<file path="src/rtl/warp_issue_scheduler_pkg.sv">
// rtl/warp_issue_scheduler_pkg.sv - shared types for the warp issue scheduler
package sched_types;

  localparam int WARP_ID_W = 6;

  typedef logic [WARP_ID_W-1:0] warp_id_t;

  typedef enum logic [0:0] {
    SCHED_IDLE  = 1'b0,
    SCHED_ISSUE = 1'b1
  } sched_state_e;

endpackage

</file>
<file path="src/rtl/warp_issue_scheduler_if.sv">
// rtl/warp_issue_scheduler_if.sv - issue-slot interface between scheduler and execution unit
interface warp_issue_scheduler_if #(
  parameter int TPW = 32
);
  import sched_types::*;

  logic [31:0]    instruction_out;
  logic [TPW-1:0] thread_mask_out;
  warp_id_t       warp_id_out;
  logic           instruction_valid;
  logic           execution_ready;

  modport master (
    output instruction_out,
    output thread_mask_out,
    output warp_id_out,
    output instruction_valid,
    input  execution_ready
  );

  modport slave (
    input  instruction_out,
    input  thread_mask_out,
    input  warp_id_out,
    input  instruction_valid,
    output execution_ready
  );

endinterface

</file>
<file path="src/rtl/warp_rr_picker.sv">
// rtl/warp_rr_picker.sv - rotate-priority encoder: first eligible warp at or after rr_ptr
module warp_rr_picker
  import sched_types::*;
#(
  parameter int NUM_WARPS = 8
) (
  input  logic [NUM_WARPS-1:0] elig,
  input  warp_id_t             rr_ptr,
  output logic                 any_elig,
  output warp_id_t             pick_id
);

  logic [WARP_ID_W:0]   idx;
  logic [NUM_WARPS-1:0] shifted;

  // rr_ptr is always below NUM_WARPS, so one conditional subtract wraps the index
  always_comb begin
    any_elig = 1'b0;
    pick_id  = '0;
    idx      = '0;
    shifted  = '0;
    for (int i = 0; i < NUM_WARPS; i++) begin
      idx = {1'b0, rr_ptr} + (WARP_ID_W+1)'(i);
      if (idx >= (WARP_ID_W+1)'(NUM_WARPS)) begin
        idx = idx - (WARP_ID_W+1)'(NUM_WARPS);
      end
      shifted = elig >> idx[WARP_ID_W-1:0];
      if (!any_elig && shifted[0]) begin
        any_elig = 1'b1;
        pick_id  = idx[WARP_ID_W-1:0];
      end
    end
  end

endmodule

</file>
<file path="src/rtl/warp_issue_scheduler.sv">
// rtl/warp_issue_scheduler.sv - round-robin warp issue with barrier blocking
// Optional perf counters: define WARP_SCHED_PERF_EN.
module warp_issue_scheduler
  import sched_types::*;
#(
  parameter int NUM_WARPS        = 8,
  parameter int THREADS_PER_WARP = 32
) (
  input  logic                                       clk,
  input  logic                                       rst,
  input  logic [NUM_WARPS-1:0]                       warp_enable,
  input  logic [NUM_WARPS-1:0]                       fetch_valid,
  input  logic [NUM_WARPS-1:0][31:0]                 fetch_instr,
  input  logic [NUM_WARPS-1:0][THREADS_PER_WARP-1:0] fetch_mask,
  output logic [NUM_WARPS-1:0]                       fetch_pop,
  warp_issue_scheduler_if.master                     exec,
  input  logic                                       barrier_wait,
  input  warp_id_t                                   barrier_wait_warp,
  input  logic [NUM_WARPS-1:0]                       barrier_release,
  output logic [NUM_WARPS-1:0]                       warp_blocked,
  output logic [31:0]                                issue_count,
  output logic [31:0]                                stall_count
);

  localparam int IDX_W = (NUM_WARPS > 1) ? $clog2(NUM_WARPS) : 1;

  sched_state_e                state;
  logic [NUM_WARPS-1:0]        blocked;
  logic [NUM_WARPS-1:0]        elig;
  logic [NUM_WARPS-1:0]        wait_set;
  warp_id_t                    rr_ptr;
  warp_id_t                    pick_id;
  warp_id_t                    next_ptr;
  logic                        any_elig;
  logic                        accept;
  logic                        load;
  logic [IDX_W-1:0]            pick_sel;

  logic [31:0]                 instr_q;
  logic [THREADS_PER_WARP-1:0] mask_q;
  warp_id_t                    wid_q;
  logic                        valid_q;

  assign accept    = valid_q & exec.execution_ready;
  assign fetch_pop = accept ? (NUM_WARPS'(1) << wid_q) : '0;

  // The warp being popped this cycle has no new head yet, so it sits out this pick
  assign elig = warp_enable & fetch_valid & ~blocked & ~fetch_pop;

  warp_rr_picker #(
    .NUM_WARPS (NUM_WARPS)
  ) u_picker (
    .elig     (elig),
    .rr_ptr   (rr_ptr),
    .any_elig (any_elig),
    .pick_id  (pick_id)
  );

  assign pick_sel = pick_id[IDX_W-1:0];
  assign next_ptr = (pick_id == warp_id_t'(NUM_WARPS-1)) ? '0 : pick_id + warp_id_t'(1);

  // A fresh pick loads from IDLE, or in ISSUE only when the held one is accepted
  assign load = any_elig & ((state == SCHED_IDLE) | accept);

  always_ff @(posedge clk) begin
    if (rst) begin
      state   <= SCHED_IDLE;
      valid_q <= 1'b0;
      instr_q <= '0;
      mask_q  <= '0;
      wid_q   <= '0;
      rr_ptr  <= '0;
    end else if (load) begin
      state   <= SCHED_ISSUE;
      valid_q <= 1'b1;
      instr_q <= fetch_instr[pick_sel];
      mask_q  <= fetch_mask[pick_sel];
      wid_q   <= pick_id;
      rr_ptr  <= next_ptr;
    end else if (accept) begin
      state   <= SCHED_IDLE;
      valid_q <= 1'b0;
    end
  end

  assign exec.instruction_out   = instr_q;
  assign exec.thread_mask_out   = mask_q;
  assign exec.warp_id_out       = wid_q;
  assign exec.instruction_valid = valid_q;

  // Out-of-range barrier warp ids are dropped; release overrides a same-cycle set
  assign wait_set = (barrier_wait && ({1'b0, barrier_wait_warp} < (WARP_ID_W+1)'(NUM_WARPS)))
                  ? (NUM_WARPS'(1) << barrier_wait_warp) : '0;

  always_ff @(posedge clk) begin
    if (rst) begin
      blocked <= '0;
    end else begin
      blocked <= (blocked | wait_set) & ~barrier_release;
    end
  end

  assign warp_blocked = blocked;

`ifdef WARP_SCHED_PERF_EN
  logic [31:0] issue_cnt;
  logic [31:0] stall_cnt;

  always_ff @(posedge clk) begin
    if (rst) begin
      issue_cnt <= '0;
      stall_cnt <= '0;
    end else begin
      if (accept && (issue_cnt != 32'hFFFF_FFFF)) begin
        issue_cnt <= issue_cnt + 32'd1;
      end
      if (valid_q && !exec.execution_ready && (stall_cnt != 32'hFFFF_FFFF)) begin
        stall_cnt <= stall_cnt + 32'd1;
      end
    end
  end

  assign issue_count = issue_cnt;
  assign stall_count = stall_cnt;
`else
  assign issue_count = '0;
  assign stall_count = '0;
`endif

endmodule
</file>
<file path="src/flat_wrapper.sv">
// flat-port wrapper written by rule: the top's interface ports become plain ports
module warp_issue_scheduler_flat import sched_types::*;
#(
  parameter int NUM_WARPS        = 8,
  parameter int THREADS_PER_WARP = 32
)
  (clk, rst, warp_enable, fetch_valid, fetch_instr, fetch_mask, fetch_pop, barrier_wait, barrier_wait_warp, barrier_release, warp_blocked, issue_count, stall_count, exec_instruction_out, exec_thread_mask_out, exec_warp_id_out, exec_instruction_valid, exec_execution_ready);
  warp_issue_scheduler_if exec_i ();
  input  logic clk;
  input  logic rst;
  input  logic [NUM_WARPS-1:0] warp_enable;
  input  logic [NUM_WARPS-1:0] fetch_valid;
  input  logic [NUM_WARPS-1:0][31:0] fetch_instr;
  input  logic [NUM_WARPS-1:0][THREADS_PER_WARP-1:0] fetch_mask;
  output logic [NUM_WARPS-1:0] fetch_pop;
  input  logic barrier_wait;
  input  warp_id_t barrier_wait_warp;
  input  logic [NUM_WARPS-1:0] barrier_release;
  output logic [NUM_WARPS-1:0] warp_blocked;
  output logic [31:0] issue_count;
  output logic [31:0] stall_count;
  output wire logic [$bits(exec_i.instruction_out)-1:0] exec_instruction_out;
  output wire logic [$bits(exec_i.thread_mask_out)-1:0] exec_thread_mask_out;
  output wire logic [$bits(exec_i.warp_id_out)-1:0] exec_warp_id_out;
  output wire logic [$bits(exec_i.instruction_valid)-1:0] exec_instruction_valid;
  input wire logic [$bits(exec_i.execution_ready)-1:0] exec_execution_ready;
  assign exec_instruction_out = exec_i.instruction_out;
  assign exec_thread_mask_out = exec_i.thread_mask_out;
  assign exec_warp_id_out = exec_i.warp_id_out;
  assign exec_instruction_valid = exec_i.instruction_valid;
  assign exec_i.execution_ready = exec_execution_ready;
  warp_issue_scheduler #(.NUM_WARPS(NUM_WARPS), .THREADS_PER_WARP(THREADS_PER_WARP)) u_core (.clk(clk), .rst(rst), .warp_enable(warp_enable), .fetch_valid(fetch_valid), .fetch_instr(fetch_instr), .fetch_mask(fetch_mask), .fetch_pop(fetch_pop), .exec(exec_i), .barrier_wait(barrier_wait), .barrier_wait_warp(barrier_wait_warp), .barrier_release(barrier_release), .warp_blocked(warp_blocked), .issue_count(issue_count), .stall_count(stall_count));
endmodule
</file>
<file path="config.mk">
export PLATFORM = asap7
export DESIGN_NAME = warp_issue_scheduler_flat
export DESIGN_NICKNAME = d
export VERILOG_FILES = /design/src/rtl/warp_issue_scheduler_pkg.sv /design/src/rtl/warp_issue_scheduler_if.sv /design/src/rtl/warp_rr_picker.sv /design/src/rtl/warp_issue_scheduler.sv /design/src/flat_wrapper.sv
export SDC_FILE = /design/constraint.sdc
export NUM_CORES = 1
export LEC_CHECK = 0
export BUFFER_PORTS_ARGS = -buffer_cell BUFx3_ASAP7_75t_R
export CAP_MARGIN = 20
export CELL_PAD_IN_SITES_DETAIL_PLACEMENT = 2
export CELL_PAD_IN_SITES_GLOBAL_PLACEMENT = 2
export CORE_ASPECT_RATIO = 0.75
export CORE_UTILIZATION = 25
export CORNER = BC
export CTS_CLUSTER_DIAMETER = 30
export DETAILED_ROUTE_END_ITERATION = 16
export PLACE_DENSITY = 0.94
export SLEW_MARGIN = 0
export SYNTH_ARGS = -nofsm -noshare
export SYNTH_HDL_FRONTEND = slang
export SYNTH_SLANG_ARGS = --single-unit
export TNS_END_PERCENT = 5
</file>
<file path="constraint.sdc">
# times in ps, capacitances in fF
create_clock -name clk -period 520 [get_ports clk]
set_clock_uncertainty 20 [all_clocks]
set_input_delay 0 -clock clk [delete_from_list [all_inputs] [get_ports clk]]
set_output_delay 0 -clock clk [all_outputs]
set_load 5 [all_outputs]
</file>
==> results.toml, run 1 <==
[worst_setup_path]
crit_type = "reg -> reg"
max_stage_delay_ps = 67
cp_max_fo = 95
path_cells = "BUFx3 -> AND4x1 -> AO221x1 -> AND4x1 -> AND2x2 -> AOI211x1 -> OR3x4 -> BUFx24 -> BUFx4 -> AO32x1 -> AO21x1 -> OA211x2 -> BUFx2 -> AO221x1 -> BUFx2"
critPathBufInv = 5
startpoint_type = "flop"
critPathArrivalTime_ps = 602
worstSetupEndpointType = "flop"
worstPathRequired_ps = 541
crit_family = "buffers and inverters"
crit_slowest_cell = "BUFx4"

[route]
viasPerCell = 8.208
drt-m2-wl_um = 3147
dr.pass1.iters = 5
wl_m3_um = 5060
ant_nets = 0
drt_iter0_drc = 659
drt-total-wl_um = 10470
m4_length_um = 1499
wl_per_cell_um = 4.066
num_vias = 21140
drc = 0

[finish]
finalInstanceArea_um2 = 235.9
final_common_cell = "BUFx3"
final_cell_mix = "BUFx3, BUFx2, AO21x1"
areaGrowthSynthToFinish_pct = 65.30
fin_nets = 2925
final_util_pct = 41.74
drive_above_1_share_pct = 56.88
layout.cells.non_filler = 2575
n_antenna_cell = 0

[floorplan]
die_area_um2 = 671.4
initial_core_util_pct = 25.25
die_y_um = 22.69
io_pins = 697
placement_rows = 76
die_w_um = 29.59
coreArea_um2 = 565.1

[min_path]
hold_class = "in -> reg"

[timing]
setup_viol = 54
hold_viol_final = 0
fin_crit_sh_pct = 111.6
tightestPinTransition_ps = 223.9
worst_hold_slack_ps = 1.526
maxSlewViolCount = 0
fmax_ghz = 1.722
final.min_clock_period_ps = 580.6
timing.final.ws_setup_ps = -60.57
slew_headroom_pct = 30.02

[global_route]
grt_util_all_layers_pct = 16.49
grt_pass1_wl_um = 13180
grt_pass1_vias = 19550
gr-total-overflow = 0
grt_start_max_net_pins = 95

[clock_network]
cts_tree = "done"
cts.clk_slew.worst_paths_ps = 14
htreeDepth = 3
numCtsBuffers = 9
root_buffer = "BUFx8"
cts_buffer_depth = 2
clk_latency_ps = 46
cts_sinks = 79

[synth]
synth-main-ff-cell = "DFFHQNx1"
synth.distinct_cells = 43
syn_inst = 1340
ys_seq_elements = 79
async_reset_ff_share_pct = 0
ys_seq_area_share_pct = 16.14
syn_avg_cell_area_um2 = 0.1065
syn_area_um2 = 142.7
yosysWarnings = 1

[run_status]
failed_checks = "negative setup slack"
status = "finished, violations left"

[placed_design]
port_buffers = 629
gp_congestion = 0.6401
hpwlAfterDp_um = 6097
placed_cells = 2043
placed_cell_area_um2 = 194.4

[job]
drv_cap = 0
## logic make-up after synthesis
group / synth area share, %
compound gates: 46.90
xor+xnor: 0.8991
buf+inv: 14.58
flops: 16.14
other cells: 0.03065
simple gates: 21.44
## per-layer routing
layer	GRT usage [%]	vias up	share of wire, %
M7	0	-	0
M6	0	0	0
M5	6.065	2	7.3
M4	8.276	573	14
M3	34.76	2256	48
M2	31.29	11210	30
M1	-	7091	-
## Yosys cell counts, types with 4 or more instances
library cell / number / area [um2]
OA21x2: 15 / 1.531
AND5x1: 4 / 0.4666
OAI21x1: 4 / 0.4666
AOI211x1: 10 / 1.750
XNOR2x2: 6 / 0.9623
INVx1: 87 / 3.805
AO22x1: 71 / 9.317
INVx2: 5 / 0.2916
BUFx2: 209 / 15.24
AND4x1: 17 / 1.735
DFFHQNx1: 79 / 23.04
AO32x1: 66 / 7.698
OR5x1: 10 / 1.166
OR2x2: 8 / 0.6998
OA211x2: 76 / 8.865
OR3x1: 19 / 1.662
AO221x1: 73 / 10.64
OR4x1: 5 / 0.5103
AO21x1: 265 / 23.18
BUFx3: 7 / 0.6124
AOI221x1: 4 / 0.8165
AND3x1: 209 / 18.28
AOI21x1: 10 / 1.166
NAND2x1: 21 / 1.837
AND2x2: 24 / 2.100
NOR2x1: 11 / 0.9623
## path summary, 6_finish.rpt
path                              startpoint                         endpoint  slack (ps)  depth (start not counted)
max                         u_core.rr_ptr[0]  u_core.exec.instruction_out[20]         -61                         15
min                          fetch_mask[122]  u_core.exec.thread_mask_out[26]           2                          5
max reg2reg                 u_core.rr_ptr[0]  u_core.exec.instruction_out[20]         -61                         15
min reg2reg  u_core.exec.thread_mask_out[27]  u_core.exec.thread_mask_out[27]          41                          3
## state kept, by name, summed over array words and instances (netlist names)
name	count
u_core.state	1
u_core.exec.thread_mask_out	32
u_core.exec.warp_id_out	3
u_core.warp_blocked	8
u_core.exec.instruction_out	32
u_core.rr_ptr	3
## what timing repair did
item,CTS,global route
hold buffers,416,97
endpoints found under the setup margin,0,63
setup buffers,0,1
gates resized for setup,0,13
endpoints found under the hold margin,78,53
## worst min-delay path: stages
cell	delay [ps]
BUFx3	9
AO21x1	12
OA211x2	18
AO221x1	14
BUFx2	12
## area by class of cell
class,instances,area [um2]
clock buffers,13,2.756
clock inverters,3,0.5103
fillers,3828,329.2
inverters,93,4.199
multi-input cells,945,99.14
flip-flops and latches,79,23.07
well taps,191,5.570
tie cells,67,2.931
repair buffers,1184,97.73
## through the flow
| step | setup WS [ps] | TNS (ps) |
|---|---|---|
| 6_report | -60.57 | -2171 |
| 5_1_grt | -50.62 | -1863 |
| 2_1_floorplan | 101.1 | 0 |
| 3_3_place_gp | 43.74 | 0 |
| 4_1_cts | 2.069 | 0 |
| 3_5_place_dp | 30.71 | 0 |
Power of run 1 is left out: the tool's default activity adds up to more than one toggle a clock period on the data nets, which glitch-free logic cannot reach.
==> run 2: changes to the inputs <==
--- a/config.mk
+++ b/config.mk
@@ -14,9 +14,11 @@
 export CORNER = BC
 export CTS_CLUSTER_DIAMETER = 30
 export DETAILED_ROUTE_END_ITERATION = 16
-export PLACE_DENSITY = 0.94
+export PLACE_DENSITY = 0.79
 export SLEW_MARGIN = 0
 export SYNTH_ARGS = -nofsm -noshare
 export SYNTH_HDL_FRONTEND = slang
+export SYNTH_HIERARCHICAL = 1
+export SYNTH_MINIMUM_KEEP_SIZE = 0
 export SYNTH_SLANG_ARGS = --single-unit
 export TNS_END_PERCENT = 5
==> results.toml, run 2 <==
[floorplan]
die_area_um2 = 723.4
die_y_um = 23.55
coreArea_um2 = 611.6
die_w_um = 30.73
initial_core_util_pct = 25.30
placement_rows = 79
io_pins = 697

[placed_design]
placed_cells = 2240
port_buffers = 632
hpwlAfterDp_um = 5767
gp_congestion = 0.6075

[global_route]
grt_pass1_vias = 19460
gr-total-overflow = 0
grt_start_max_net_pins = 52
grt_util_all_layers_pct = 13.72
grt_pass1_wl_um = 12040

[synth]
synth_top_area_share_pct = 16.02
syn_area_um2 = 154.7
yosysTopAreaCell = "DFFHQNx1"
synth-main-ff-cell = "DFFHQNx1"
yosysWarnings = 34
ys_seq_area_share_pct = 16.02
synthTopCellsByCount = "INVx1, AO21x1, NAND2x1"
ys_seq_elements = 85
netlist_top_cells_area = "DFFHQNx1, AO21x1, OA211x2"
syn_avg_cell_area_um2 = 0.1044
syn_inst = 1482
async_reset_ff_share_pct = 0
synth.distinct_cells = 43
synth_most_common_cell = "INVx1"

[timing]
tightestPinTransition_ps = 170.8
setup-tns-final_ps = -205.7
slew_headroom_pct = 46.61
hold_viol_final = 4
fmax_ghz = 1.854
rsz0062_at_grt = "true"
final.min_clock_period_ps = 539.4
timing.final.ws_setup_ps = -19.44
setup_viol = 35
worst_hold_slack_ps = -8.790
fin_crit_sh_pct = 103.7
maxSlewViolCount = 0

[worst_setup_path]
reg2regPathDepth = 19
startpoint_type = "flop"
crit_slowest_cell = "DFFHQNx1"
worstPathRequired_ps = 539
cp_max_fo = 49
crit_path_frequent_cell = "NAND2x1"
crit_type = "reg -> reg"
path_cells = "AND4x2 -> AND3x1 -> NAND2x1 -> AND4x1 -> NAND2x1 -> OA211x2 -> OR4x1 -> OA21x2 -> AND5x1 -> AO33x2 -> OR4x1 -> AO221x2 -> BUFx6f -> BUFx10 -> NAND2x1 -> BUFx2 -> OA211x2 -> AO21x1 -> AOI221x1"
worstSetupEndpointType = "flop"
critPathArrivalTime_ps = 558
max_stage_delay_ps = 43

[finish]
layout.cells.non_filler = 3261
final_common_cell = "BUFx2"
fin_nets = 3604
drive_above_1_share_pct = 66.54
areaGrowthSynthToFinish_pct = 84.42
final_cell_mix = "BUFx2, BUFx3, INVx1"
n_antenna_cell = 0

[route]
drc = 0
drt_iter0_drc = 428
dr.pass1.iters = 4
drt-total-wl_um = 11870
num_vias = 23250
viasPerCell = 7.129
wl_per_cell_um = 3.641
ant_nets = 0

[run_status]
status = "finished, violations left"
failed_checks = "negative hold slack, negative setup slack"

[min_path]
hold_class = "in -> reg"
worstHoldPathCells = 6

[job]
drv_cap = 0

[clock_network]
cts_sinks = 85
cts_tree = "done"
clk_latency_ps = 45
numCtsBuffers = 9
htreeDepth = 3
root_buffer = "BUFx8"
cts_buffer_depth = 2
cts.clk_slew.worst_paths_ps = 16
[run 2: cell count changes after synthesis, sizes merged, moves of 64 or more]
cell   before  now
OR2         8  137
INV        93  237
AO22       72    1
AO221      73    5
AND3      209   12
OAI21       4  132
NAND2      22  154
AO32       66    2
[run 2: worst paths after layout]
kind,startpoint,endpoint,slack [ps]
worst max register to register,u_core/exec.warp_id_out[5],u_core/exec.instruction_out[29],-19
worst max-delay path,u_core/exec.warp_id_out[5],u_core/exec.instruction_out[29],-19
worst min register to register,u_core/rr_ptr[5],u_core/rr_ptr[5],28
worst min-delay path,fetch_mask[58],u_core/exec.thread_mask_out[26],-9
[run 2: final cells by class]
cell class                 instances  area (um2)
timing repair buffer            1694       135.0
tie                               67       2.931
fill                            4543       326.3
tap                              198       5.774
sequential                        85       24.79
clock buffer                      12       2.683
clock inverter                     4      0.3791
multi-input combinational        964       103.3
inverter                         237       10.50
[run 2: kinds of logic (layout without fill, tap and decap cells)]
logic type,after synthesis,after routing,share of synthesized area (%)
buf+inv,431,1947,17.17
other cells,2,67,0.05654
flops,85,85,16.02
compound gates,586,586,44.55
xor+xnor,6,6,0.6219
simple gates,372,372,21.58
[run 2: routing by layer]
metal / routed length, um / share of wire, % / track usage (%)
M3: 5850 / 49 / 27.86
M6: 3 / 0.025 / 0.09382
M2: 3623 / 31 / 26.33
M7: 0 / 0 / 0
M5: 1040 / 8.8 / 5.768
M4: 1354 / 11 / 7.190
[run 2: what timing repair did]
action                                  in CTS  in global routing
setup buffers                                0                  8
gates resized for setup                      0                 14
hold buffers                               452                544
endpoints found under the setup margin       0                 51
endpoints found under the hold margin       84                 67
[run 2: worst max-delay path: cells and delay by family (launching register included)]
kind	cells	cell delay [ps]
AO/OA/AOI/OAI	7	178
buffers and inverters	3	65
flip-flops	1	43
AND/OR/NAND/NOR	9	196
[run 2: per-stage QoR]
stage | util, % | worst slack [ps] | area [um2]
floorplan | - | 55.49 | 157.6
global placement | 34.04 | 32.08 | 208.2
detailed placement | 34.09 | 25.20 | 208.5
CTS | 39.98 | 1.863 | 244.5
global route | 46.65 | -31.36 | 285.3
finish | 46.65 | -19.44 | 285.3
Power of run 2 is left out for the same reason.
==> run 3: changes to the inputs <==
--- a/config.mk
+++ b/config.mk
@@ -14,6 +14,7 @@
 export CORNER = BC
 export CTS_CLUSTER_DIAMETER = 30
 export DETAILED_ROUTE_END_ITERATION = 16
+export GPL_TIMING_DRIVEN = 0
 export PLACE_DENSITY = 0.79
 export SLEW_MARGIN = 0
 export SYNTH_ARGS = -nofsm -noshare
@@ -21,4 +22,4 @@
 export SYNTH_HIERARCHICAL = 1
 export SYNTH_MINIMUM_KEEP_SIZE = 0
 export SYNTH_SLANG_ARGS = --single-unit
-export TNS_END_PERCENT = 5
+export TNS_END_PERCENT = 50
==> results.toml, run 3 (same netlist as run 2, synthesis figures left out) <==
[finish]
final_common_cell = "BUFx2"
final_cell_mix = "BUFx2, BUFx3, INVx1"
areaGrowthSynthToFinish_pct = 93.45
drive_above_1_share_pct = 68.46
fin_nets = 3795
n_antenna_cell = 0

[global_route]
gr-total-overflow = 0
grt_util_all_layers_pct = 15.27
grt_pass1_vias = 20670
grt_start_max_net_pins = 15
grt_pass1_wl_um = 13210

[clock_network]
cts_sinks = 85
cts.clk_slew.worst_paths_ps = 17
cts_tree = "done"
clk_latency_ps = 46
htreeDepth = 3
root_buffer = "BUFx8"
numCtsBuffers = 9
cts_buffer_depth = 2

[floorplan]
io_pins = 697
die_w_um = 30.73
placement_rows = 79
initial_core_util_pct = 25.30
die_area_um2 = 723.4
coreArea_um2 = 611.6
die_y_um = 23.55

[timing]
timing.final.ws_setup_ps = -16.53
fmax_ghz = 1.864
maxSlewViolCount = 0
setup_viol = 52
worst_hold_slack_ps = -10.70
hold_viol_final = 36
tightestPinTransition_ps = 56.25
fin_crit_sh_pct = 103.2
slew_headroom_pct = 82.42
final.min_clock_period_ps = 536.5

[route]
drt_iter0_drc = 425
wl_per_cell_um = 3.759
viasPerCell = 7.239
num_vias = 24980
ant_nets = 0
drt-total-wl_um = 12970
drc = 0
dr.pass1.iters = 4

[job]
drv_cap = 0

[worst_setup_path]
reg2regPathDepth = 19
r2r_end = "u_core/exec.thread_mask_out[16]"
worstPathRequired_ps = 533
startpoint_type = "flop"
critPathArrivalTime_ps = 549
reg2reg_from = "u_core/exec.warp_id_out[3]"
crit_type = "reg -> reg"
worstSetupEndpointType = "flop"
r2r_slack_ps = -17
cp_max_fo = 10

[run_status]
status = "finished, violations left"
failed_checks = "negative hold slack, negative setup slack"

[placed_design]
port_buffers = 631
gp_congestion = 0.6273
hpwlAfterDp_um = 6706

[min_path]
worstHoldPathCells = 6
hold_class = "in -> reg"
worstHoldStart = "fetch_mask[62]"
whs_endpoint = "u_core/exec.thread_mask_out[30]"
run 3: area by class of cell:
cell class / count / area, um2
inverters: 237 / 10.44
clock inverters: 3 / 0.4957
flip-flops and latches: 85 / 24.79
repair buffers: 1691 / 132.5
well taps: 198 / 5.774
tie cells: 67 / 2.931
clock buffers: 12 / 2.318
fillers: 4826 / 312.3
plain buffers: 194 / 16.71
multi-input cells: 964 / 103.3
run 3: metal layers:
metal  GRT usage (%)  vias to the layer above  wire [um]
M5             6.751                       23       1060
M1                 -                     8465          -
M2             29.52                    13480       4029
M6                 0                       21         14
M4             7.686                      679       1475
M7           0.06173                        -         49
M3             30.86                     2313       6344
run 3: stage by stage:
step | cells | util, % | cell area (um2) | setup WS, ps | setup TNS (ps)
after floorplan | 1547 | - | 157.6 | 55.49 | 0
after global placement | 2376 | 35.73 | 218.5 | 18.12 | 0
after detailed placement | 2376 | 35.73 | 218.5 | 14.95 | 0
after CTS | 2870 | 41.90 | 256.3 | 4.228 | 0
after global routing | 3451 | 48.94 | 299.3 | -19.15 | -561.9
final | 3451 | 48.94 | 299.3 | -16.53 | -243.3
run 3: worst max path at each step:
stage	from	endpoint	slack, ps
floorplan	u_core/exec.instruction_valid	u_core/rr_ptr[2]	55
detailed placement	u_core/exec.warp_id_out[3]	u_core/exec.thread_mask_out[30]	15
global placement	u_core/exec.warp_id_out[3]	u_core/exec.thread_mask_out[30]	18
CTS	u_core/exec.warp_id_out[3]	u_core/exec.thread_mask_out[0]	4
finish	u_core/exec.warp_id_out[3]	u_core/exec.thread_mask_out[16]	-17
global route	u_core/exec.warp_id_out[3]	u_core/exec.thread_mask_out[16]	-19
run 3: worst max-delay path, stage by stage, from the launching register on:
cell and delay, ps:
DFFHQNx1 46, AND4x2 23, AND3x1 21, NAND2x1 15, AND4x1 32, INVx1 11, OA211x2 27, OR4x1 33
OA21x2 21, AND5x1 24, AO33x2 32, OA33x2 26, AO221x1 26, BUFx6f 18, BUFx3 25, BUFx2 29
OA211x2 27, BUFx2 15, AO21x1 20, AOI221x1 17
run 3: timing repair:
item                       CTS  global route
hold endpoints to repair    84            68
hold buffers               479           576
resized for setup            0            25
setup buffers                0             5
setup endpoints to repair    0            64
Power of run 3 is left out for the same reason.
